<file path="config.mk">
export PLATFORM = ihp-sg13g2
export DESIGN_NAME = mu01_mem_arbiter
export DESIGN_NICKNAME = d
export VERILOG_FILES = /design/src/rtl/mu01_mem_arbiter.sv
export SDC_FILE = /design/constraint.sdc
export NUM_CORES = 1
export LEC_CHECK = 0
export BUFFER_PORTS_ARGS = -buffer_cell sg13g2_buf_4
export CAP_MARGIN = 20
export CORE_ASPECT_RATIO = 1.25
export CORE_MARGIN = 22
export CORE_UTILIZATION = 43
export CTS_BUF_LIST = sg13g2_buf_8
export CTS_CLUSTER_DIAMETER = 40
export DETAILED_ROUTE_END_ITERATION = 8
export HOLD_SLACK_MARGIN = 0.02
export PLACE_DENSITY = 0.78
export SETUP_SLACK_MARGIN = 0.5
export SLEW_MARGIN = 25
export SYNTH_ARGS = -nofsm -noshare
export SYNTH_HDL_FRONTEND = slang
export SYNTH_SLANG_ARGS = --single-unit
</file>
<file path="constraint.sdc">
create_clock -name clk -period 1 [get_ports clk]
set_input_delay 0.05 -clock clk [delete_from_list [all_inputs] [get_ports clk]]
set_output_delay 0.05 -clock clk [all_outputs]
set_load 0.05 [all_outputs]
</file>
<file path="src/rtl/mu01_mem_arbiter.sv">
// mu01_mem_arbiter
//   Two-port round-robin arbiter in front of the single-port 4096x16 MU01
//   program/data memory. Port 0 is the MU01 core, port 1 the debug/program
//   loader. One access per granted cycle, registered memory command,
//   synchronous-read memory (read data one cycle after the access).
//
//   Ports:
//     clk, reset_n                      clock, async active-low reset
//     reqN/weN/addrN/wdataN             port N request (held until gntN)
//     gntN                              high during port N's access cycle
//     rvalidN/rdataN                    port N read return (rdata 0 otherwise)
//     lock0/lock1                       bus lock (only with MU01_ARB_LOCK_EN)
//     mem_en/mem_we/mem_addr/mem_wdata  memory command
//     mem_rdata                         memory read data
//
//   Optional feature macro: MU01_ARB_LOCK_EN (bus lock with forced release
//   after LOCK_MAX consecutive locked grants).

module mu01_mem_arbiter #(
    parameter int AW = 12,
    parameter int DW = 16
`ifdef MU01_ARB_LOCK_EN
    , parameter int LOCK_MAX = 16
`endif
) (
    input  logic          clk,
    input  logic          reset_n,
    input  logic          req0,
    input  logic          we0,
    input  logic [AW-1:0] addr0,
    input  logic [DW-1:0] wdata0,
    output logic          gnt0,
    output logic          rvalid0,
    output logic [DW-1:0] rdata0,
    input  logic          req1,
    input  logic          we1,
    input  logic [AW-1:0] addr1,
    input  logic [DW-1:0] wdata1,
    output logic          gnt1,
    output logic          rvalid1,
    output logic [DW-1:0] rdata1,
`ifdef MU01_ARB_LOCK_EN
    input  logic          lock0,
    input  logic          lock1,
`endif
    output logic          mem_en,
    output logic          mem_we,
    output logic [AW-1:0] mem_addr,
    output logic [DW-1:0] mem_wdata,
    input  logic [DW-1:0] mem_rdata
);

    typedef enum logic {IDLE = 1'b0, BUSY = 1'b1} state_e;

    state_e        state_q, state_d;
    logic          owner_q, owner_d;
    logic          last_q;
    logic          we_q;
    logic [AW-1:0] addr_q;
    logic [DW-1:0] wdata_q;
    logic [1:0]    rvalid_q;
    logic          cand0, cand1;

`ifdef MU01_ARB_LOCK_EN
    localparam int CW = ($clog2(LOCK_MAX + 1) > 5) ? $clog2(LOCK_MAX + 1) : 5;
    localparam logic [CW-1:0] LMAX = CW'(LOCK_MAX);

    logic          lk_act_q;
    logic          lk_own_q;
    logic [CW-1:0] lk_cnt_q;
    logic          lk_hold;
    logic          lk_sel;

    // Lock masks the other port until the counter reaches LOCK_MAX; at that
    // point one arbitration runs unlocked so the other port can get in.
    assign lk_hold = lk_act_q && (lk_cnt_q < LMAX);
    assign lk_sel  = owner_d ? lock1 : lock0;

    always_ff @(posedge clk or negedge reset_n) begin
        if (!reset_n) begin
            lk_act_q <= 1'b0;
            lk_own_q <= 1'b0;
            lk_cnt_q <= '0;
        end else if (state_d == BUSY) begin
            lk_act_q <= lk_sel;
            lk_own_q <= owner_d;
            if (!lk_sel)
                lk_cnt_q <= '0;
            else if (lk_cnt_q >= LMAX)
                lk_cnt_q <= CW'(1);   // first grant after a forced release
            else
                lk_cnt_q <= lk_cnt_q + CW'(1);
        end
    end
`endif

    // State register plus the registered memory command.
    always_ff @(posedge clk or negedge reset_n) begin
        if (!reset_n) begin
            state_q  <= IDLE;
            owner_q  <= 1'b0;
            last_q   <= 1'b1;
            we_q     <= 1'b0;
            addr_q   <= '0;
            wdata_q  <= '0;
            rvalid_q <= 2'b00;
        end else begin
            state_q <= state_d;
            owner_q <= owner_d;
            // Read return for the access happening in this cycle.
            rvalid_q[0] <= (state_q == BUSY) && !we_q && !owner_q;
            rvalid_q[1] <= (state_q == BUSY) && !we_q &&  owner_q;
            if (state_d == BUSY) begin
                last_q  <= owner_d;
                we_q    <= owner_d ? we1    : we0;
                addr_q  <= owner_d ? addr1  : addr0;
                wdata_q <= owner_d ? wdata1 : wdata0;
            end else begin
                we_q    <= 1'b0;
            end
        end
    end

    // Next-state: a request is consumed in the cycle its grant is high, so a
    // port with gnt high is not a candidate for the following cycle.
    always_comb begin
        cand0   = req0 & ~gnt0;
        cand1   = req1 & ~gnt1;
`ifdef MU01_ARB_LOCK_EN
        if (lk_hold) begin
            if (lk_own_q) cand0 = 1'b0;
            else          cand1 = 1'b0;
        end
`endif
        state_d = IDLE;
        owner_d = owner_q;
        if (cand0 && cand1) begin
            state_d = BUSY;
            owner_d = ~last_q;
        end else if (cand0) begin
            state_d = BUSY;
            owner_d = 1'b0;
        end else if (cand1) begin
            state_d = BUSY;
            owner_d = 1'b1;
        end
    end

    // Outputs.
    always_comb begin
        gnt0      = (state_q == BUSY) && !owner_q;
        gnt1      = (state_q == BUSY) &&  owner_q;
        mem_en    = (state_q == BUSY);
        mem_we    = we_q;
        mem_addr  = addr_q;
        mem_wdata = wdata_q;
        rvalid0   = rvalid_q[0];
        rvalid1   = rvalid_q[1];
        rdata0    = rvalid_q[0] ? mem_rdata : '0;
        rdata1    = rvalid_q[1] ? mem_rdata : '0;
    end

endmodule

</file>
### Word-level counts from Yosys, hierarchy flattened

Cells that the tools add are included.

| operators by class | value |
|---|---|
| add/sub/neg operators | 0 |
| multiply operators | 0 |
| divide/modulo/power cells | 0 |
| magnitude comparators | 0 |
| eq/ne operators | 0 |
| shift-type cells | 0 |
| multiplexer cells | 12 |
| bitwise operators | 5 |
| reductions and logical operators | 8 |

Operators with widths:

| kind | number |
|---|---|
| $mux 16 | 3 |
| $mux 12 | 1 |
| $mux 1 | 8 |
| $logic_and 1x1->1 | 6 |
| $not 1->1 | 3 |
| $and 1x1->1 | 2 |
| $logic_not 1->1 | 2 |

| storage, ports and cells | value |
|---|---|
| register bits after elaboration | 34 |
| bits in latches | 0 |
| bits in writable memories | 0 |
| bits in read-only memories | 0 |
| logic and storage cells | 32 |
| memories | 0 |

### Logic depth before layout (Yosys ltp)

Gate-level depths: netlist of run 1.

| logic depth | value |
|---|---|
| depth after elaboration | 8 |
| mapped depth | 6 |

### Least setup slack after synthesis of run 1

OpenSTA, ideal clock, no wires.

| timing path | value |
|---|---|
| path kind | reg2reg |
| from | register state_q, in the netlist mem_en |
| to | register addr_q[10], in the netlist mem_addr[10] |
| library setup time | 0.125 ns |
| arrival | 0.923 ns |
| data required time | 0.875 ns |
| setup slack | -0.048 ns |
| cell stages (with the launch flop) | 7 |
| clock period less this slack | 1.048 ns |
| path through | dfrbpq_1 > nand2b_1 > nand3_1 > buf_4 > buf_8 > a21oi_2 > a22oi_1 |

| on the way | value |
|---|---|
| cells in the longest elaborated chain, start to end | 7 |

RTL lines:

| element | line | text |
|---|---|---|
| start: declaration | 55 | `state_e state_q, state_d;` |
| start signal: assignment | 108 | `state_q <= state_d;` |
| $logic_and 1x1->1 | 152 | `gnt1 = (state_q == BUSY) && owner_q;` |
| $not 1->1 | 128 | `cand1 = req1 & ~gnt1;` |
| $and 1x1->1 | 128 |  |
| $mux 1 | 143 | `end else if (cand1) begin` |
| $mux 1 | 140 | `end else if (cand0) begin` |
| $mux 1 | 137 | `if (cand0 && cand1) begin` |
| $mux 12 | 116 | `addr_q <= owner_d ? addr1 : addr0;` |
| end signal: assignment | 116 |  |
| end: declaration | 59 | `logic [AW-1:0] addr_q;` |

Several ways; a longest one is shown, not always the timed one.
A chain may end at the register's enable or synchronous reset.

### Final worst setup path of run 1

| timing path | value |
|---|---|
| from | register owner_q |
| to | register wdata_q[5], in the netlist mem_wdata[5] |

| on the way | value |
|---|---|
| cells in the longest elaborated chain, start to end | 7 |

RTL lines:

| element | line | text |
|---|---|---|
| start: declaration | 56 | `logic owner_q, owner_d;` |
| start signal: assignment | 109 | `owner_q <= owner_d;` |
| $logic_and 1x1->1 / $logic_not 1->1 (equally long branches) | 152, 151 |  |
| $not 1->1 / $logic_and 1x1->1 (equally long branches) | 128, 151 |  |
| $and 1x1->1 / $not 1->1 (equally long branches) | 128, 127 |  |
| $mux 1 / $and 1x1->1 (equally long branches) | 143, 127 |  |
| $mux 1 / $logic_and 1x1->1 (equally long branches) | 140, 137 |  |
| $mux 1 | 137 |  |
| $mux 16 | 117 | `wdata_q <= owner_d ? wdata1 : wdata0;` |
| end signal: assignment | 117 |  |
| end: declaration | 60 | `logic [DW-1:0] wdata_q;` |

Several ways; a longest one is shown, not always the timed one.

==> run metrics, run 1 <==
hold-critical path depth 3; CP cell instances mux2_1, o21ai_1, buf_4, buf_1, a21oi_1, a22oi_1; grt total ovfl 0; clock buffer depth 2; Die H 153 microns; Min Hold Slack between 50 and 60 ps; vias between 2,000 and 3,000; Fin. Hold Viols 0; antenna cells 0; Synth Net Count 360; register area share after synthesis 0.407; share of layout cells above drive strength 1 0.593; fin util 0.861; drt pass-1 iters 4; WS Path Type reg2reg; Worst-Margin Slew 257 ps; largest net degree at the start of global routing 9; slowest stage delay, CP around 200 ps; HPWL after detailed placement roughly 11,000 microns; DRT Wirelength between 15,000 and 20,000 microns; startpoint types register; hold buffer count at cts 0; post-synth cell types 22; die area 0.0201 sq mm; Seq cells post-synth 34; GPL Wtd Cong 0.538; vias in the first global route around 2,700; outcome complete, but fails checks; CTS buffer count 9; Synth area leaders dfrbpq_1 41%, a21oi_1 10%, inv_1 8.0%, and2_1 7.5%, a22oi_1 7.4%; Tapcells 0; warnings from Yosys 1; area leader, netlist dfrbpq_1; antenna violations before repair 0; max-fanout violation count 0; # DRC 0; Sum Neg Setup Slack -1390 ps; Pleak approximately 0.20 uW; core area around 0.0092 sq mm; Tmin final ~1100 ps; reg2reg path depth 6; endpoints failing setup 31; Layout Skew roughly 3 ps; DRT antenna net count 0; TritonCTS clock tree done; Slew Viols, Final 0; Max H-tree Level 3; WL per Instance between 30 and 40 microns; Cell Count, Final, Fillers Out roughly 500; Cell Area, Synth between 0.004 and 0.005 sq mm; Final WS setup -129 ps; Slew headroom 0.898; Syn Area/Cell roughly 15 sq um; GRT Util Overall 0.103; failing checks negative setup slack; # rows 28; RSZ-0062 raised after global routing yes; placed cells 445; HP Class in2reg; die extent in x around 130 microns; Crit path required time 1020 ps; Bufs and invs on worst path 2; crit-path leading delay family compound AO/OA/AOI/OAI gates; share of the synthesized area in the top cell type 0.407; commonest non-fill, non-tap cell in the layout buf_8; most frequent cells in the layout 96 x buf_8, 82 x buf_4, 65 x inv_1; peak supply drop roughly 13,000 uV; CTS Sinks 34; Syn-to-layout area delta 93.4%; Pwr per Cell Area about 860 mW/mm^2; global-route wire length before repair 22,100 microns; worst-skew pair later-pin latency approximately 170 ps; Max Cap Viol 0; slowest stage cell, crit path dfrbpq_2; worst-path maximum fanout 6; CP Capture Type register; initial DRC count just under 300; Fmax approximately 890 MHz; Reg clk slew, reported paths 30 ps; Total Nets Final 572; I/O pins around 140; Syn Inst Count 282; Final Power approximately 6800 uW; initial core utilization 0.445; Crit. path cell count 6; Port Buffer Count approximately 140; vias per cell approximately 5.8; critical path data arrival time around 1200 ps; fin crit share 1.13; clock root buffer master buf_8
-- flip-flops by register name (all words and copies together), names as in the netlist --
signal and count:
owner_q 1, mem_wdata 16, mem_addr 12, mem_we 1
rvalid_q 2, mem_en 1, last_q 1
-- tightest hold or removal path, delay by kind of cell --
kind | cells | cell delay [ps]
AO/OA/AOI/OAI | 2 | 90
buffers and inverters | 1 | 60
-- power by group --
part	internal, uW	switching [uW]	total (uW)
sequential	2300	201	2500
clock	681	419	1100
combinational	1660	1580	3240
-- metrics by stage --
stage / cell area [sq um] / setup WS (ps)
after CTS: 7610 / -34.4
final: 7910 / -129
after global placement: 6270 / 0.993
after detailed placement: 6270 / -63.5
after floorplan: 4350 / 69.1
after global routing: 7910 / -217
-- cell families (layout without fill, tap and decap cells) --
kind of cell	after synthesis	in the layout	synth area share
AOI/OAI and AO/OA	116	116	0.283
buffers and inverters	86	303	0.204
and+or+nand+nor	45	45	0.102
DFF	34	34	0.407
muxes	1	1	0.00444
-- worst paths after layout --
kind / slack [ps] / end / startpoint
max reg2reg: -130 / mem_wdata[5]$_DFFE_PN0P_ / owner_q$_DFF_PN0_
min in group asynchronous: 80 / mem_wdata[3]$_DFFE_PN0P_ / reset_n
min: 60 / mem_addr[4]$_DFFE_PN0P_ / addr0[4]
max in group asynchronous: 600 / mem_addr[2]$_DFFE_PN0P_ / reset_n
max: -130 / mem_wdata[5]$_DFFE_PN0P_ / owner_q$_DFF_PN0_
min reg2reg: 310 / mem_addr[8]$_DFFE_PN0P_ / mem_addr[8]$_DFFE_PN0P_
-- cell usage after synthesis --
cell type and number:
and3_1 1, and2_1 34, nand2_1 1, nor2_1 2, mux2_1 1, dfrbpq_1 34
buf_4 7, a21oi_2 10, buf_2 4, a21oi_1 47, buf_16 3, nor2b_1 1
buf_1 3, or2_1 1, nand3b_1 1, nand2b_1 2, nand3_1 1, buf_8 9
o21ai_1 31, inv_1 60, nand2b_2 1, a22oi_1 28
-- repair_timing --
action,CTS,global route
gates resized for setup,130,29
cloned,0,0
setup buffers,31,7
setup endpoints to repair,100,100
pin swaps,19,7
-- area by class of cell --
type	count	area (sq um)
Fill cell	283	1280
Timing Repair Buffer	227	3840
Clock inverter	7	38.1
Sequential cell	34	1720
Inverter	60	345
Multi-Input combinational cell	162	1750
Clock buffer	9	212
-- layer usage --
layer | wire, microns | global-route usage | up-vias | part of all wire
Metal3 | 4930 | 0.114 | 169 | 0.30
Metal1 | - | - | 1381 | -
Metal5 | 20 | 0 | - | 0.0012
Metal2 | 9690 | 0.324 | 1331 | 0.60
Metal4 | 1590 | 0.00115 | 2 | 0.098
Note: power is estimated with default switching activity, not from simulation.
==> run 2, diff against run 1 <==
- BUFFER_PORTS_ARGS: -buffer_cell sg13g2_buf_4 -> -buffer_cell sg13g2_buf_2
- TNS_END_PERCENT: not set -> 1
==> run 2 against run 1 <==
The run still ends with negative setup slack unresolved. Register-to-register slack gained 90 ps. Cell area shrank 13%. Worst hold slack gained 7.5 ps. Sequential power is essentially flat. First-iteration DRC count shrank 32%. Clock-buffer cell count is the same.
==> run metrics, run 2 (synthesized netlist as in run 1, its figures left out) <==
reg2reg path depth 6 (unchanged); Min-Delay Startpoint addr0[9] (was addr0[4]); startpoint types register (unchanged); CP Capture Type register (unchanged); WS Path Type reg2reg (unchanged); FF-to-FF Start owner_q$_DFF_PN0_ (unchanged); HP Class in2reg (unchanged); global-route wire length before repair 19,100 microns (was 22,100 microns); Pwr per Cell Area 916 mW/mm^2 (was 865 mW/mm^2); placed cell areas 0.00533 sq mm (was 0.00627 sq mm); Tmin final 1040 ps (was 1130 ps); grt total ovfl 0 (unchanged); fin util 0.749 (was 0.861); length of routed Metal3 wiring 5460 microns (was 4930 microns); DRT antenna net count 0 (unchanged); drt pass-1 iters 4 (unchanged); Max Cap Viol 0 (unchanged); clock root buffer master buf_8 (unchanged); R2R setup slack -40 ps (was -130 ps); initial DRC count 200 (was 293); vias in the first global route 2,579 (was 2,742); vias 2,553 (was 2,883); # DRC 0 (unchanged); DRT Wirelength 13,300 microns (was 16,200 microns); worst-path maximum fanout 8 (was 6); failing checks negative setup slack (unchanged); slowest stage cell, crit path dfrbpq_2 (unchanged); commonest non-fill, non-tap cell in the layout buf_2 (was buf_8); Slew Viols, Final 0 (unchanged); Max H-tree Level 3 (unchanged); Die H 153 microns (unchanged); Final WS setup -35.2 ps (was -129 ps); WL Metal4 542 microns (was 1590 microns); antenna violations before repair 0 (unchanged); RSZ-0062 raised after global routing yes (unchanged); die extent in x 131 microns (unchanged); largest net degree at the start of global routing 9 (unchanged); die area 0.0201 sq mm (unchanged); max FFs per register 16 (unchanged); endpoints failing setup 12 (was 31); WL Metal2 7330 microns (was 9690 microns); worst r2r dst mem_wdata[5]$_DFFE_PN0P_ (unchanged); Slew headroom 0.905 (was 0.898); Tapcells 0 (unchanged); slowest stage delay, CP 200 ps (about the same); Layout fillers 391 (was 283); antenna cells 0 (unchanged); final instance area 0.00689 sq mm (was 0.00791 sq mm); core area 0.00920 sq mm (unchanged); CTS Sinks 34 (unchanged); outcome complete, but fails checks (unchanged); Sum Neg Setup Slack -92.0 ps (was -1390 ps); dpl ws -120 ps (was -63.5 ps); peak supply drop 14,200 uV (was 13,100 uV); most frequent cells in the layout 91 x buf_2, 85 x buf_8, 67 x inv_1 (was 96 x buf_8, 82 x buf_4, 65 x inv_1); Layout Skew 2.71 ps (was 3.01 ps); I/O pins 144 (unchanged); Worst-Margin Slew 237 ps (was 257 ps); # rows 28 (unchanged); Total Nets Final 540 (was 572); max-fanout violation count 0 (unchanged); Syn-to-layout area delta 68.4% (was 93.4%); vias per cell 5.47 (was 5.78); Pleak 0.236 uW (was 0.204 uW); share of layout cells above drive strength 1 0.499 (was 0.593); critical path data arrival time 1060 ps (was 1150 ps); CTS buffer count 9 (unchanged); Reg clk slew, reported paths 30 ps (about the same); GRT Util Overall 0.0871 (was 0.103); GPL Wtd Cong 0.628 (was 0.538); HPWL after detailed placement 10,200 microns (was 10,800 microns); WL per Instance 28.6 microns (was 32.5 microns); initial core utilization 0.445 (unchanged); worst-skew pair later-pin latency 170 ps (about the same); Fmax 966 MHz (was 885 MHz); clock buffer depth 2 (unchanged); fin crit share 1.04 (was 1.13); Fin. Hold Viols 0 (unchanged); CP cell instances mux2_1, o21ai_1, buf_4, buf_8, a21oi_1, a22oi_1 (was mux2_1, o21ai_1, buf_4, buf_1, a21oi_1, a22oi_1); Crit path required time 1030 ps (was 1020 ps); Hold Path End mem_addr[9]$_DFFE_PN0P_ (was mem_addr[4]$_DFFE_PN0P_); TritonCTS clock tree done (unchanged); Final Power 6310 uW (was 6840 uW); hold-critical path depth 3 (unchanged); Port Buffer Count 143 (unchanged)
## run 2: repair_timing
action	in CTS	in global routing
setup buffers	2	1
hold buffers	0	0
resized for setup	110	92
pin swaps	19	15
endpoints found under the hold margin	0	0
setup endpoints to repair	100	100
## run 2: report_power, final
part	switching [uW]	internal, uW
Combinational	1420	1360
Sequential	187	2280
Clock	389	681
Total	1990	4310
## run 2: worst max-delay path by stage
stage	from	end	slack (ps)	cells after the start
2_1_floorplan	mem_en$_DFF_PN0_	mem_addr[10]$_DFFE_PN0P_	70	6
3_3_place_gp	owner_q$_DFF_PN0_	mem_wdata[3]$_DFFE_PN0P_	-1	6
3_5_place_dp	owner_q$_DFF_PN0_	mem_addr[3]$_DFFE_PN0P_	-120	7
4_1_cts	owner_q$_DFF_PN0_	mem_addr[3]$_DFFE_PN0P_	-20	7
5_1_grt	owner_q$_DFF_PN0_	mem_wdata[0]$_DFFE_PN0P_	-70	6
6_report	owner_q$_DFF_PN0_	mem_wdata[5]$_DFFE_PN0P_	-40	6
## run 2: metrics by stage
step | hold WS (ps) | std cells
final | 64.2 | 467
after global routing | 58.0 | 467
after CTS | 52.8 | 466
after detailed placement | 230 | 448
after global placement | 229 | 446
after floorplan | 147 | 282
## run 2: area by class of cell
class / count / area (sq um) / area share
clock buffer: 9 / 212 / 0.0308
clock inverter: 7 / 38.1 / 0.00553
inverter: 60 / 327 / 0.0474
multi-input combinational: 162 / 1640 / 0.238
sequential: 34 / 1700 / 0.247
timing repair buffer: 195 / 2970 / 0.431
## run 2: worst max-delay path, delay by kind of cell (launching register included)
kind | cells | cell delay, ps
AOI/OAI and AO/OA | 3 | 260
muxes | 1 | 160
buffers and inverters | 2 | 280
DFF | 1 | 200
## run 2: per-layer routing
| layer | up-vias | share of wire | GRT usage |
|---|---|---|---|
| Metal1 | 1318 | - | - |
| Metal2 | 1165 | 0.55 | 0.231 |
| Metal3 | 70 | 0.41 | 0.130 |
| Metal4 | 0 | 0.041 | 0 |
| Metal5 | - | 0 | 0 |
